==> config.mk <==
export PLATFORM = asap7
export DESIGN_NAME = apb_slave_regfile
export DESIGN_NICKNAME = d
export VERILOG_FILES = /design/src/rtl/apb_pkg.sv /design/src/rtl/apb_byte_reg.sv /design/src/rtl/apb_slave_regfile.sv
export SDC_FILE = /design/constraint.sdc
export NUM_CORES = 1
export LEC_CHECK = 0
export ABC_AREA = 1
export CAP_MARGIN = 40
export CORE_MARGIN = 1.2
export CORE_UTILIZATION = 60
export CORNER = WC
export DETAILED_ROUTE_END_ITERATION = 8
export DONT_BUFFER_PORTS = 1
export PLACE_DENSITY = 0.78
export REMOVE_ABC_BUFFERS = 1
export SLEW_MARGIN = 20
export SYNTH_ARGS = -nofsm -noshare
export SYNTH_HDL_FRONTEND = slang
export SYNTH_SLANG_ARGS = --single-unit
==> constraint.sdc <==
# times in ps, capacitances in fF
create_clock -name clk_i -period 1410 [get_ports clk_i]
set_input_delay 423 -clock clk_i [delete_from_list [all_inputs] [get_ports clk_i]]
set_output_delay 423 -clock clk_i [all_outputs]
set_load 2 [all_outputs]
==> src/rtl/apb_pkg.sv <==
// Shared definitions for the APB register-bank slave: FSM encoding, fixed
// register indices/bits and bus-geometry helpers.
package apb_pkg;

   typedef enum logic [0:0] {
      IDLE_S   = 1'b0,
      ACCESS_S = 1'b1
   } apb_state_e;

   localparam int unsigned CTRL_IDX   = 0;
   localparam int unsigned STATUS_IDX = 1;
   localparam int unsigned START_BIT  = 0;
   localparam int unsigned BUSY_BIT   = 0;

   function automatic int unsigned strb_w(input int unsigned bus_width);
      return bus_width / 8;
   endfunction

   function automatic int unsigned addr_lsb(input int unsigned bus_width);
      return $clog2(bus_width / 8);
   endfunction

endpackage

==> src/rtl/apb_byte_reg.sv <==
// One bus-wide register with per-byte write enables and a synchronous clear.
module apb_byte_reg #(
   parameter int unsigned BUS_WIDTH = 64
) (
   input  logic                     clk_i,
   input  logic                     clr_i,
   input  logic [BUS_WIDTH/8-1:0]   we_i,
   input  logic [BUS_WIDTH-1:0]     d_i,
   output logic [BUS_WIDTH-1:0]     q_o
);

   logic [BUS_WIDTH-1:0] r_q;

   always_ff @(posedge clk_i) begin
      if (clr_i) begin
         r_q <= '0;
      end else begin
         for (int b = 0; b < BUS_WIDTH / 8; b++) begin
            if (we_i[b]) begin
               r_q[8*b +: 8] <= d_i[8*b +: 8];
            end
         end
      end
   end

   assign q_o = r_q;

endmodule

==> src/rtl/apb_slave_regfile.sv <==
// APB slave register bank for the matmul accelerator. Index 0 is control with a
// self-clearing start bit, index 1 mirrors the core status, the rest are plain R/W.
module apb_slave_regfile
   import apb_pkg::*;
#(
   parameter int unsigned BUS_WIDTH   = 64,
   parameter int unsigned ADDR_WIDTH  = 32,
   parameter int unsigned NUM_REGS    = 8,
   parameter int unsigned WAIT_STATES = 0
) (
   input  logic                          clk_i,
   input  logic                          rst_i,
   input  logic                          psel_i,
   input  logic                          penable_i,
   input  logic                          pwrite_i,
   input  logic [strb_w(BUS_WIDTH)-1:0]  pstrb_i,
   input  logic [BUS_WIDTH-1:0]          pwdata_i,
   input  logic [ADDR_WIDTH-1:0]         paddr_i,
   output logic                          pready_o,
   output logic                          pslverr_o,
   output logic [BUS_WIDTH-1:0]          prdata_o,
   input  logic [BUS_WIDTH-1:0]          status_i,
   output logic                          start_o,
   output logic [NUM_REGS*BUS_WIDTH-1:0] regs_o
);

   localparam int unsigned STRB_W   = strb_w(BUS_WIDTH);
   localparam int unsigned ADDR_LSB = addr_lsb(BUS_WIDTH);
   localparam int unsigned IDX_W    = $clog2(NUM_REGS);

   localparam logic [3:0]            WS_CNT     = 4'(WAIT_STATES);
   localparam logic [63:0]           BANK_BYTES = 64'(NUM_REGS * STRB_W);
   localparam logic [ADDR_WIDTH-1:0] ADDR_MASK  = ADDR_WIDTH'((64'd1 << ADDR_LSB) - 64'd1);
   localparam logic [BUS_WIDTH-1:0]  START_MASK = {{(BUS_WIDTH-1){1'b0}}, 1'b1} << START_BIT;

   apb_state_e           r_state, w_state_nxt;
   logic [3:0]           r_cnt, w_cnt_nxt;
   logic [IDX_W-1:0]     r_idx, w_idx;
   logic                 r_write;
   logic                 r_err;
   logic [BUS_WIDTH-1:0] r_prdata;
   logic                 r_start, w_start_nxt;

   logic w_setup, w_ready, w_commit;
   logic w_misaligned, w_oor, w_ro, w_busy, w_err;

   logic [BUS_WIDTH-1:0] w_bank [NUM_REGS];

   // Address/attribute decode, captured at the setup edge.
   always_comb begin
      w_idx        = paddr_i[ADDR_LSB +: IDX_W];
      w_misaligned = (paddr_i & ADDR_MASK) != '0;
      w_oor        = 64'(paddr_i) >= BANK_BYTES;
      w_ro         = pwrite_i & (w_idx == IDX_W'(STATUS_IDX));
      w_busy       = pwrite_i & (w_idx == IDX_W'(CTRL_IDX)) & status_i[BUSY_BIT];
      w_err        = w_misaligned | w_oor | w_ro | w_busy;
   end

   always_comb begin
      w_state_nxt = r_state;
      w_cnt_nxt   = r_cnt;
      w_setup     = 1'b0;
      w_ready     = 1'b0;
      w_commit    = 1'b0;
      unique case (r_state)
         IDLE_S: begin
            if (psel_i && !penable_i) begin
               w_setup     = 1'b1;
               w_state_nxt = ACCESS_S;
               w_cnt_nxt   = '0;
            end
         end
         ACCESS_S: begin
            if (!(psel_i && penable_i)) begin
               w_state_nxt = IDLE_S;
               w_cnt_nxt   = '0;
            end else if (r_cnt == WS_CNT) begin
               // Reset in the completing cycle suppresses the handshake and the write.
               w_ready     = ~rst_i;
               w_commit    = ~rst_i & r_write & ~r_err;
               w_state_nxt = IDLE_S;
               w_cnt_nxt   = '0;
            end else begin
               w_cnt_nxt = r_cnt + 4'd1;
            end
         end
         default: begin
            w_state_nxt = IDLE_S;
            w_cnt_nxt   = '0;
         end
      endcase
   end

   assign w_start_nxt = w_commit & (r_idx == IDX_W'(CTRL_IDX)) &
                        pstrb_i[START_BIT/8] & pwdata_i[START_BIT];

   always_ff @(posedge clk_i) begin
      if (rst_i) begin
         r_state  <= IDLE_S;
         r_cnt    <= '0;
         r_idx    <= '0;
         r_write  <= 1'b0;
         r_err    <= 1'b0;
         r_prdata <= '0;
         r_start  <= 1'b0;
      end else begin
         r_state <= w_state_nxt;
         r_cnt   <= w_cnt_nxt;
         r_start <= w_start_nxt;
         if (w_setup) begin
            r_idx    <= w_idx;
            r_write  <= pwrite_i;
            r_err    <= w_err;
            r_prdata <= w_err ? '0 : w_bank[w_idx];
         end
      end
   end

   for (genvar k = 0; k < NUM_REGS; k++) begin : g_bank
      if (k == STATUS_IDX) begin : g_status
         assign w_bank[k] = status_i;
      end else begin : g_reg
         logic [STRB_W-1:0]    w_we;
         logic [BUS_WIDTH-1:0] w_d;

         assign w_we = (w_commit && (r_idx == IDX_W'(k))) ? pstrb_i : '0;
         // The start bit is never stored so the control word always reads it as 0.
         assign w_d  = (k == CTRL_IDX) ? (pwdata_i & ~START_MASK) : pwdata_i;

         apb_byte_reg #(
            .BUS_WIDTH (BUS_WIDTH)
         ) u_reg (
            .clk_i (clk_i),
            .clr_i (rst_i),
            .we_i  (w_we),
            .d_i   (w_d),
            .q_o   (w_bank[k])
         );
      end
      assign regs_o[k*BUS_WIDTH +: BUS_WIDTH] = w_bank[k];
   end

   assign pready_o  = w_ready;
   assign pslverr_o = w_ready & r_err;
   assign prdata_o  = r_prdata;
   assign start_o   = r_start;

endmodule

# Yosys cells after proc, flatten, opt, wreduce, memory -nomap -nowiden

Index checks and enable logic that the tools add are counted.

Word-level logic and storage cells: 130
Register bits: 522
Bits of input ports: 173
Output and inout port bits: 579

Add/subtract/negate cells: 1
Bitwise logic cells: 16
Equal/unequal tests: 8
Reduce and logical (&&, ||, !) cells: 14
Muxes and demuxes: 26
$lt $le $gt $ge: 2

Operators by type and width:

| operator                                                                              | count |
|---|---|
| 64-bit binary-select mux with 3-bit select                                            | 1 |
| 64-bit two-way mux                                                                    | 3 |
| 8-bit two-way mux                                                                     | 7 |
| 32-bit by 7-bit greater-or-equal comparator with 1-bit output (second input constant) | 1 |
| 32-bit nonzero test                                                                   | 1 |
| 3-bit == test (second input constant)                                                 | 4 |
| 4-bit two-way mux                                                                     | 3 |
| 1-bit two-way mux                                                                     | 10 |
| 1-bit AND                                                                             | 9 |
| 1-bit logical AND                                                                     | 9 |
| 4-bit case mux with 2 select lines                                                    | 1 |
| 3-bit by 2-bit == test with 1-bit output (second input constant)                      | 2 |
| 3-bit logical NOT                                                                     | 2 |
| 4-bit by 1-bit adder with 4-bit output (second input constant)                        | 1 |
| 4-bit greater-or-equal comparator (second input constant)                             | 1 |
| 4-bit logical NOT                                                                     | 1 |
| 3-bit NOT with 4-bit output                                                           | 1 |
| 3-bit by 1-bit == test with 1-bit output (second input constant)                      | 1 |
| 1-bit NOT                                                                             | 3 |
| 1-bit OR                                                                              | 3 |
| 2-bit inequality test (second input constant)                                         | 1 |
| 1-bit case mux with 2 select lines                                                    | 1 |
| 1-bit logical NOT                                                                     | 1 |

# Logic depth before layout (Yosys ltp)

Gate-level depths: netlist (run 1).

Depth after elaboration: 9
Mapped depth: 11
Depth with buffers taken out: 8

# Cells and area by module

Synthesis (run 1) repeated with hierarchy kept, for this count alone.

Cells, all modules: 4050
Area, all modules: 495.953 um^2

By module, submodules not included:

| module            | sequential area each (um^2) | area each (um^2) | instances | cells each |
|---|---|---|---|---|
| apb_byte_reg      | 18.662                      | 45.256           | 7         | 343 |
| apb_slave_regfile | 21.870                      | 179.159          | 1         | 1649 |

# Worst setup path after synthesis (run 1)

Ideal clock, no wire load.

Path kind: input to output
Start point: input port rst_i
End point: output port pslverr_o
Arrival: 572.1 ps
Stages: 5
Path slack: 414.9 ps
Required time: 987.0 ps
Buffers on the path: 1
Cell sequence: BUFx6f -> INVx3 -> NAND2x1 -> NOR2x1 -> AND3x1

Word-level cells in the longest chain between the ends: 5

Ends and longest elaborated chain:

| what              | RTL line                 | text |
|---|---|---|
| from (decl)       | apb_slave_regfile.sv:12  | `input logic rst_i,` |
| 1-bit NOT         | apb_slave_regfile.sv:79  | `w_ready = ~rst_i;` |
| 1-bit two-way mux | apb_slave_regfile.sv:77  | `end else if (r_cnt == WS_CNT) begin` |
| 1-bit two-way mux | apb_slave_regfile.sv:74  | `if (!(psel_i && penable_i)) begin` |
| 1-bit two-way mux | apb_slave_regfile.sv:65  | `unique case (r_state)` |
| 1-bit AND         | apb_slave_regfile.sv:144 | `assign pslverr_o = w_ready & r_err;` |
| to (decl)         | apb_slave_regfile.sv:20  | `output logic pslverr_o,` |

No other way between the ends.

# Worst setup path after layout (run 1)

Same ends and word-level chain as after synthesis.

==> run summary, run 1 <==
The number of nets still failing antenna checks after routing is 0. The M3 usage is 0.321. The tools report the clock root buffer as BUFx8_ASAP7_75t_R.

The utilization after layout is 0.603, and the synthesized instance count is 3924. The type of the tightest min-delay check is reg2reg. The die covers 965 sq um. For the final hold violation count, the log shows 0.

The top cell type's share of synthesized area is 0.309. The logs give 0.0799 for the global routing M4 resource utilization and 29.7k for the via count of the first global-routing pass. The worst-case setup slack after placement was 291 ps; the per-cell via count in the routed design was 8.96. Counting flops and latches in the post-synthesis netlist gives 522. The final wirelength was 13500 um; the largest clock skew in the final design was 18.5 ps. 752 I/O pins were placed. The async set-reset flop share out of synthesis was 0; the ratio of final minimum period to clock period was 0.791. The die is 31.1 um tall. The logs give 0 for the number of DRC violations after detailed routing and 493 sq um for the cell area after synthesis. In the post-route analysis, the smallest setup slack over all paths is 295 ps. The run gives 29 as the count of distinct cell types in the synthesized netlist. The number of nets in the final layout came out at 3739. The number of H-tree levels is 1. Traced cell by cell, the critical path runs through BUFx24, INVx3, NAND2x1, NOR2x1, AND3x1. The number of clock buffers added by TritonCTS is 31.

After clock tree synthesis, the setup repair step added 0 buffers. Port buffering added 0 buffers. The critical path capture point type was an output pin. The worst-case IR drop observed on VDD is 1.28 mV. The total design power was 0.687 mW. In this run the static leakage power is 5400 nW. Count of routing violations after the opening detailed-route iteration: 605. For the number of max-slew violations in the final report, the log shows 0.

The total power density per cell area was 1400 nW/um^2; the measured slew at the worst slew-check pin was 295 ps. In the synthesized netlist the dominant register cell turns out to be DFFHQNx1_ASAP7_75t_R. After detailed placement, the design holds a cell count of 3780. The number of max-cap violations is 0.

The tools report the total global-route track usage as 0.162. The largest net degree at the start of global routing is 197, and the count of warnings emitted by yosys is 1. STA classifies the critical path startpoint as an input pin.

The run finished with clean final reports. The logs give 89.0 ps for the final worst hold slack and 3 for the maximum root-to-sink buffer count. At the end of routability-driven placement, the weighted congestion stood at 0.602. Along the worst path, the maximum fanout reaches 102. The routed design could run at a clock period as short as 1115 ps. The logs give 0 for the post-cts sizing count and 0 for the count of antenna diodes in the layout.

The logs give 0 for the final setup violation count and 150 ps for the insertion delay to the later sink of the worst-skew pair. The width of the die is 31.1 um, and the remaining global-route overflow is 0. From synthesis to final layout, the design area changed by -0.829%. Yosys attributes the largest share of cell area to DFFHQNx1_ASAP7_75t_R, AOI21x1_ASAP7_75t_R, NAND3x1_ASAP7_75t_R. Clock tree synthesis found a total of 522 sinks. After the flow finishes, the layout carries non-filler instances totaling 3848. M2 track demand over resource in global routing: 0.351.

The first global-routing pass estimated 19300 um of wire. By count the netlist is led by AOI21x1_ASAP7_75t_R, INVx1_ASAP7_75t_R, DFFHQNx1_ASAP7_75t_R. Slowest library cell on the worst path: BUFx24_ASAP7_75t_R. Setup repair after global routing left no endpoint under its margin. The run gives 0.0775 as the max-slew headroom at the worst pin.

TritonCTS built the clock tree. Clock-pin slew was measured on the worst setup and hold paths at 24 ps. The number of vias after detailed routing was 34.5k.

Data on the critical path is required at its endpoint by 987 ps. Data arrives at the worst endpoint at 692 ps. The run gives 0.309 as the sequential share of the synthesized area. The cell row count is 105. After synthesis, the mean cell area works out to 0.126 sq um.

The routed length per instance was 3.52 um; the maximum clock frequency was 897 MHz. The total area inside the core boundary comes to 810 sq um. M2 is the most crowded layer. The share of cells above drive strength 1 came out at 0.0700.

For the initial standard-cell utilization of the core, the log shows 0.608. The HPWL after detailed placement is 8750 um. The number of hold buffers added after CTS was 0. For this run, the detailed router's first-pass iteration total came to 4. Summed over all instances, the cell type with the most area after synthesis is DFFHQNx1_ASAP7_75t_R. In this design, the stage delay of the slowest critical-path cell is 69 ps.

The most frequent cell after synthesis is AOI21x1_ASAP7_75t_R. The setup path with the least slack is of type in2out.
-- power breakdown --
group          switching (mW)  internal, mW  total [mW]
clock                   0.127         0.148       0.275
combinational          0.0409        0.0197      0.0643
sequential           0.000371         0.346       0.347
total                   0.168         0.513       0.687
-- worst paths after layout --
check / from / endpoint / slack [ps] / cells past startpoint
worst min-delay path: r_err / r_err / 89 / 1
worst max-delay path: rst_i / pslverr_o / 295 / 5
worst min register to register: r_err / r_err / 89 / 1
worst max register to register: r_state / g_bank[4].g_reg.u_reg.q_o[53] / 739 / 10
-- area by class of cell --
| cell class | count | area (sq um) |
|---|---|---|
| Clock inverter | 4 | 0.569 |
| Fill cell | 4161 | 321 |
| Tie cell | 1 | 0.0437 |
| Sequential cell | 522 | 152 |
| Multi-Input combinational cell | 2400 | 279 |
| Timing Repair Buffer | 69 | 12.1 |
| Tap cell | 263 | 7.67 |
| Clock buffer | 48 | 12.5 |
| Inverter | 541 | 24.1 |
-- kinds of logic (layout without fill, tap and decap cells) --
kind of cell | Yosys count | after routing | synth area share
flip-flops | 522 | 522 | 0.309
buffers and inverters | 1001 | 662 | 0.124
AND/OR/NAND/NOR | 990 | 990 | 0.239
other | 1 | 1 | 0.0000888
AO/OA/AOI/OAI | 1410 | 1410 | 0.328
-- critical path, delay by kind of cell --
kind	cells	cell delay, ps
simple gates	3	120
buf+inv	2	105
-- layout by cell type, fill, tap and decap left out, types with 12 or more instances in the layout --
cell	count
AND2x2_ASAP7_75t_R	59
AND3x1_ASAP7_75t_R	35
AO21x1_ASAP7_75t_R	139
AOI211x1_ASAP7_75t_R	29
AOI21x1_ASAP7_75t_R	682
BUFx16f_ASAP7_75t_R	33
BUFx2_ASAP7_75t_R	15
BUFx24_ASAP7_75t_R	12
BUFx3_ASAP7_75t_R	12
BUFx5_ASAP7_75t_R	16
DFFHQNx1_ASAP7_75t_R	522
INVx1_ASAP7_75t_R	526
NAND2x1_ASAP7_75t_R	425
NAND3x1_ASAP7_75t_R	384
NOR2x1_ASAP7_75t_R	65
OA21x2_ASAP7_75t_R	36
OAI21x1_ASAP7_75t_R	521
-- metal layers --
layer	part of all wire	routed length (um)
M4	0.17	2320
M3	0.47	6300
M7	0	0
M6	0.000074	1
M2	0.32	4270
M5	0.048	652
-- sequential cells by signal, indices dropped and copies added, names as in the netlist --
name and count:
r_idx 3, r_err 1, start_o 1, r_cnt 4
r_write 1, prdata_o 64, r_state 1, g_bank.g_reg.u_reg.q_o 447
-- through the flow --
| stage | cell area (sq um) | TNS (ps) |
|---|---|---|
| 2_1_floorplan | 455 | -84440 |
| 3_3_place_gp | 470 | 0 |
| 3_5_place_dp | 471 | 0 |
| 4_1_cts | 484 | 0 |
| 5_1_grt | 489 | 0 |
| 6_report | 489 | 0 |
(Power assumes the default switching activity.)
==> inputs of run 2 (changes only) <==
--- a/config.mk
+++ b/config.mk
@@ -5,7 +5,7 @@
 export SDC_FILE = /design/constraint.sdc
 export NUM_CORES = 1
 export LEC_CHECK = 0
-export ABC_AREA = 1
+export ABC_AREA = 0
 export CAP_MARGIN = 40
 export CORE_MARGIN = 1.2
 export CORE_UTILIZATION = 60
==> constraint.sdc (replaced) <==
# times in ps, capacitances in fF
create_clock -name clk_i -period 1160 [get_ports clk_i]
set_input_delay 348 -clock clk_i [delete_from_list [all_inputs] [get_ports clk_i]]
set_output_delay 348 -clock clk_i [all_outputs]
set_load 2 [all_outputs]
==> run 2 against run 1 <==
Against the previous run: first-iteration DRC count increased by 28%; largest power group unchanged; non-clock buffer count down 39; setup slack worse by 44 ps.
==> run summary, run 2 <==
For this run, the leading register cell type out of synthesis is DFFHQNx1_ASAP7_75t_R. Dividing the synthesized area by the synthesized cell count gives 0.117 sq um. Dividing the detail-routed wire length by the instance count gives 3.35 um. The final route contains 28.1k vias. For the max-slew headroom at the worst pin, the log shows 0.171. The arrival time reported for the critical path endpoint is 562 ps, and the ratio of final minimum period to clock period is 0.784. The utilization after layout is 0.544, and the number of buffers added by the clock tree synthesis step is 29. STA puts the critical path data required time at 812 ps. The static leakage was 4970 nW. The via count of the first global-routing pass was 24.5k; the count of distinct cell types in the synthesized netlist was 27. The insertion delay to the later sink of the worst-skew pair is 145 ps, and the clock input transition at the sequential cells of the worst setup and hold paths is 25 ps. The run gives 0.584 as the global placer's final weighted congestion. For flop-to-flop paths, the worst setup slack is 532 ps.

The worst hold path terminates at prdata_o[32]. The filler cells instantiated in the layout total 3285. The worst setup path is launched from an input pin. The async set-reset flop share out of synthesis is 0. After the last flow step, the layout net total stands at 3041. After clock tree synthesis, the setup repair step added 0 buffers. The number of ports placed on the die boundary was 752. Post-cts sizing count: 0. The flow ran to the end, and the final reports show no timing, DRC or antenna violations.

The maximum fanout along the worst path works out to 14. The tools report the count of warnings emitted by yosys as 1. The register with the most flip-flops in the layout has 447 of them.

The tools report the reg-to-reg critical path startpoint as r_err. The count of routing violations after the opening detailed-route iteration is 777, and the sequential share of the synthesized area is 0.363. M2 is the most crowded layer. The top cell type's share of synthesized area works out to 0.363. The worst setup path is of the in2out kind. The tool flagged a number of max-cap violations equal to 0. The total power density per cell area was 2090 nW/um^2; the count of buffers inserted at the top-level ports was 0.

The total global-route track usage is 0.141, and the worst-case reg-to-reg path depth is 6. The run gives 4 as the first-pass iteration count of the detailed router. Counting instances in the post-synthesis netlist gives the leading cell types as INVx1_ASAP7_75t_R, NAND2x1_ASAP7_75t_R, DFFHQNx1_ASAP7_75t_R. The run gives 1100 MHz as the maximum clock frequency.

Final wirelength: 10500 um. The estimated wirelength of the detail-placed design came out at 7230 um. The remaining global-route overflow was 0; the count of state elements after synthesis was 522. The number of DRC violations after detailed routing is 0, and the measured slew at the worst slew-check pin is 265 ps. The worst ir drop on vdd is 1.45 mV, and the number of max-slew violations in the final report is 0. In this run the worst hold path is classified as reg2reg.

Shortest clock period the worst path allows after layout: 910 ps. The critical path capture point type was an output pin. The width of the die was 28.8 um; the count of placed standard cells in the final layout, fillers left out was 3127.

Setup violations remaining at the end of the flow were counted as 0. The M3 usage is 0.277, and the synthesized instance count is 3599. The leading cell type in the layout, fill and taps excluded is INVx1_ASAP7_75t_R. The cell row count is 97, and the post-synthesis to final-layout area growth is -10.6%. No sink is reached through more buffers than the 3 on the longest clock path. The tools report the clock root buffer as BUFx8_ASAP7_75t_R. The initial standard-cell utilization of the core is 0.608. Setup repair after global routing left no endpoint under its margin.

The hold-critical path depth works out to 1. The final hold violation count came out at 0. The largest net degree at the start of global routing is 320.

The leading area contributor after synthesis was DFFHQNx1_ASAP7_75t_R. The first global-routing pass estimated 14900 um of wire. Summing every instance area after synthesis gives 420 sq um. The per-cell via count in the routed design came out at 8.98.

The most frequent cell after synthesis was INVx1_ASAP7_75t_R. The largest clock skew in the final design was 16.2 ps. The die area is 832 sq um. M2 track demand over resource in global routing: 0.312.

Hold path startpoint: prdata_o[32]. Number of placed instances with taps included: 3071. The logs give 1 for the number of H-tree levels and 522 for the number of sinks driven by the clock tree. The run gives 0 as the number of hold buffers added after CTS.

The share of cells above drive strength 1 was 0.285. TritonCTS built the clock tree. Sorting the synthesized cells by area gives the leading types as DFFHQNx1_ASAP7_75t_R, OA211x2_ASAP7_75t_R, NAND2x1_ASAP7_75t_R. The core region is 690 sq um.

The library cells used most frequently in the layout, excluding fill and tap cells, are INVx1_ASAP7_75t_R, NAND2x1_ASAP7_75t_R, DFFHQNx1_ASAP7_75t_R, OA211x2_ASAP7_75t_R, AO21x1_ASAP7_75t_R. The global routing M4 resource utilization was 0.0650; the vertical die dimension was 28.8 um. The number of antenna diodes in the final layout is 0.

Endpoint of the lowest-slack register-to-register path: g_bank[3].g_reg.u_reg.q_o[59]. Once detail routing completed, the nets flagged for antenna violations numbered 0.
run 2: cell count changes after synthesis, moves of 36 or more:
cell / delta
AND2x2_ASAP7_75t_R: +134
AO21x1_ASAP7_75t_R: +115
AO221x1_ASAP7_75t_R: +36
AOI21x1_ASAP7_75t_R: -679
BUFx3_ASAP7_75t_R: +338
NAND2x1_ASAP7_75t_R: +99
NAND3x1_ASAP7_75t_R: -382
NOR2x1_ASAP7_75t_R: -58
OA211x2_ASAP7_75t_R: +515
OAI21x1_ASAP7_75t_R: -520
OAI22x1_ASAP7_75t_R: +64
run 2: through the flow:
stage | hold WS (ps) | power [mW] | instance area [sq um] | TNS (ps) | setup slack [ps]
after floorplan | 74.3 | 0.486 | 353 | -345351 | -1476
after global placement | 76.2 | 0.494 | 362 | 0 | 257
after global routing | 79.4 | 0.797 | 375 | 0 | 247
after detailed placement | 76.6 | 0.494 | 362 | 0 | 252
after CTS | 77.0 | 0.779 | 373 | 0 | 252
final | 76.4 | 0.783 | 375 | 0 | 250
run 2: power breakdown:
part           internal, mW  switching [mW]
clock                 0.154           0.145
sequential            0.420        0.000596
combinational        0.0280          0.0299
total                 0.602           0.176
run 2: worst max-delay path: stages:
cell and delay [ps]:
NAND2x1_ASAP7_75t_R 20, OR3x1_ASAP7_75t_R 104, OR3x1_ASAP7_75t_R 61, INVx1_ASAP7_75t_R 27
run 2: kinds of logic (layout without fill, tap and decap cells):
group                  Yosys count  count (layout)  synth area share
AOI/OAI and AO/OA              909             909             0.243
buffers and inverters         1328             613             0.216
DFF                            522             522             0.363
other                            1               1          0.000104
and+or+nand+nor                839             839             0.179
run 2: per-layer routing:
metal	part of all wire	wire, um
M7	0	0
M6	0	0
M5	0.054	565
M4	0.16	1660
M3	0.46	4770
M2	0.33	3490
run 2: how the worst max path moves through the flow:
stage	from	to	slack, ps
detailed placement	psel_i	pslverr_o	252
global placement	psel_i	pslverr_o	257
floorplan	rst_i	prdata_o[0]	-1476
CTS	psel_i	pslverr_o	252
global route	psel_i	pslverr_o	247
finish	psel_i	pslverr_o	250
run 2: final cells by class:
class	count	area, sq um	share of cell area
Sequential cell	522	152	0.406
Inverter	536	23.5	0.0627
Timing Repair Buffer	30	3.92	0.0105
Tap cell	243	7.09	0.0189
Multi-Input combinational cell	1748	177	0.471
Tie cell	1	0.0437	0.000117
Clock buffer	41	10.7	0.0286
Clock inverter	6	0.802	0.00214
==> inputs of run 3 (changes only) <==
--- a/config.mk
+++ b/config.mk
@@ -8,11 +8,11 @@
 export ABC_AREA = 0
 export CAP_MARGIN = 40
 export CORE_MARGIN = 1.2
-export CORE_UTILIZATION = 60
+export CORE_UTILIZATION = 58
 export CORNER = WC
 export DETAILED_ROUTE_END_ITERATION = 8
 export DONT_BUFFER_PORTS = 1
-export PLACE_DENSITY = 0.78
+export PLACE_DENSITY = 0.79
 export REMOVE_ABC_BUFFERS = 1
 export SLEW_MARGIN = 20
 export SYNTH_ARGS = -nofsm -noshare
==> constraint.sdc (replaced) <==
# times in ps, capacitances in fF
create_clock -name clk_i -period 800 [get_ports clk_i]
set_input_delay 240 -clock clk_i [delete_from_list [all_inputs] [get_ports clk_i]]
set_output_delay 240 -clock clk_i [all_outputs]
set_load 2 [all_outputs]
==> run 3 against run 2 <==
Against the previous run: wire length rose by 0.66%; via count about the same; clock-buffer cell count unchanged; clock skew rose by 2.0 ps; sequential share of layout area fell by 0.29 points; design area increased by 0.72%; critical endpoint unchanged.
==> run summary, run 3 (synthesized netlist as in run 2, its figures left out) <==
The initial standard-cell utilization of the core was 0.585. The ratio of final minimum period to clock period is 0.950. The run gives 560 ps as the worst path required time. The clock passes through at most 3 buffers.

In this run the remaining antenna-violating nets after routing total 0. The congestion estimate from routability-driven global placement came to 0.596. Number of buffers added by the clock tree synthesis step: 29. Across the run, the number of max-cap violations was 0. The worst register-to-register path has a setup slack of 165 ps. The reg-to-reg critical path startpoint was r_cnt[0]. The final setup violation count came out at 0. Across all layers, the routed design uses 28.1k vias.

The largest single stage delay on the critical path is 119 ps. The die covers 858 sq um. The library cells used most frequently in the layout, excluding fill and tap cells, are INVx1_ASAP7_75t_R, NAND2x1_ASAP7_75t_R, DFFHQNx1_ASAP7_75t_R, OA211x2_ASAP7_75t_R, AO21x1_ASAP7_75t_R. Arrival time reported for the critical path endpoint: 520 ps. Measured along the x axis, the die boundary spans 29.3 um. The leading cell type in the layout, fill and taps excluded was INVx1_ASAP7_75t_R. In this run the worst setup path begins at r_cnt[0]. In this run the critical register-to-register path is captured at g_bank[3].g_reg.u_reg.q_o[43]. Together, buffers and inverters on the worst path number 2. The path class of the tightest hold or removal check is reg2reg.

In this run the worst setup path terminates at pslverr_o. The first global-routing pass estimated 15100 um of wire. The clock period could shrink to 760 ps. The logs give 0 for the post-cts sizing count and 2.16 mV for the worst ir drop on vdd. Summed over all layers, the routed wires come to 10600 um. Summed over all cells, the static leakage comes to 5030 nW. The share of cells above drive strength 1 came out at 0.289. Measured in cells, the most critical reg-to-reg path has a length of 6. The flip-flop count of the largest register, all copies and words added was 447. The clock root buffer was BUFx8_ASAP7_75t_R. The first detailed-routing pass ran for 6 iterations. The largest clock skew in the final design is 18.3 ps. In this run the standard cell core region covers 717 sq um. For the number of DRC violations after detailed routing, the log shows 0. Relative to the synthesized area, the layout overhead comes to -9.94%. The tightest hold path in the finished design has a slack of 76.4 ps. The clock input transition at the sequential cells of the worst setup and hold paths came out at 25 ps. The signal on the critical path passes through INVx1, OR4x1, OR3x1, INVx1.

For this design, the sink count on the clock tree is 522. The per-cell via count in the routed design works out to 8.92. The number of max-slew violations in the final report is 0. Clock latency on the worst-skew pair, taken at its later pin, is 147 ps. Buffers inserted to repair hold after CTS numbered 0. The critical path in this run is classified as reg2out. After the first detailed-routing iteration, the DRC count stood at 862. Among all stages on the critical path, the largest delay is contributed by OR4x1_ASAP7_75t_R.

The count of buffers inserted at the top-level ports is 0, and the cell row count is 99. The setup TNS after final layout came out at 0 ps. At the pin with the least slew margin, the transition time is 299 ps. The logs give 7400 um for the estimated wirelength of the detail-placed design and 0 for the final hold violation count.

The number of ports placed on the die boundary was 752. Setup repair after global routing left no endpoint under its margin. The number of cells on the critical path was 4. After detailed routing, the average wire length per cell comes to 3.36 um. Entering global routing, the biggest net connects 134 pins. Dominant cell type by count on the critical path: INVx1_ASAP7_75t_R.

The element type at the critical path start is a register. Once the clock tree was built, the setup fixing pass inserted 0 buffers. The vertical die dimension was 29.3 um; the maximum fanout along the worst path was 12. Number of nets in the final layout: 3052. The number of H-tree levels was 1.

The tools report the critical path capture point type as an output pin. Static timing analysis puts the maximum clock frequency at 1320 MHz. Cell type group with the largest total delay on the critical path: simple AND/OR/NAND/NOR gates.

TritonCTS built the clock tree. The via count of the first global-routing pass was 24.6k. The run finished with clean final reports. The count of antenna diodes in the layout was 0; the remaining global-route overflow was 0. The total power density per cell area works out to 3090 nW/um^2. The max-slew headroom at the worst pin was 0.0660; the total global-route track usage was 0.138.
run 3: cell types whose count changed in the layout (fill, tap and decap cells not counted), sizes merged:
cell  previous run  this run
BUF             71        82
INV            541       544
run 3: worst register-to-register path: stages (launching register included):
cell and delay [ps]:
DFFHQNx1_ASAP7_75t_R 110, INVx1_ASAP7_75t_R 45, OR4x1_ASAP7_75t_R 119, BUFx2_ASAP7_75t_R 88, OR5x1_ASAP7_75t_R 158, NAND2x1_ASAP7_75t_R 42, OA211x2_ASAP7_75t_R 46
run 3: area by class of cell:
| type | instances | area, sq um |
|---|---|---|
| tap | 248 | 7.23 |
| clock buffer | 41 | 11.7 |
| sequential | 522 | 152 |
| inverter | 536 | 23.5 |
| timing repair buffer | 41 | 5.25 |
| clock inverter | 9 | 1.02 |
| fill | 3380 | 340 |
| tie | 1 | 0.0437 |
| multi-input combinational | 1748 | 177 |
run 3: report_power, final:
part,internal [mW],leakage (nW),switching [mW]
sequential,0.609,1310,0.000925
combinational,0.0417,3460,0.0448
clock,0.251,268,0.214
run 3: stage by stage:
stage | setup WS [ps] | cells | area (sq um) | utilization | power (mW)
CTS | 38.5 | 3141 | 377 | 0.525 | 1.17
global placement | 111 | 3089 | 363 | 0.506 | 0.715
finish | 39.9 | 3146 | 378 | 0.527 | 1.17
detailed placement | 90.7 | 3091 | 364 | 0.507 | 0.720
global route | 22.6 | 3146 | 378 | 0.527 | 1.19
floorplan | -1728 | 2807 | 353 | - | 0.703
run 3: layer usage:
metal  wire, um  global-route usage
M6            2                   0
M3         4920               0.275
M5          464              0.0314
M7            0                   0
M4         1600              0.0575
M2         3570               0.311
run 3: worst min path at each step:
stage                   end  slack, ps          from  depth (start not counted)
2_1_floorplan  prdata_o[12]         74  prdata_o[12]                          1
3_3_place_gp   prdata_o[22]         76  prdata_o[22]                          1
3_5_place_dp   prdata_o[22]         77  prdata_o[22]                          1
4_1_cts        prdata_o[22]         77  prdata_o[22]                          1
5_1_grt        prdata_o[17]         78  prdata_o[17]                          1
6_report       prdata_o[26]         76  prdata_o[26]                          1
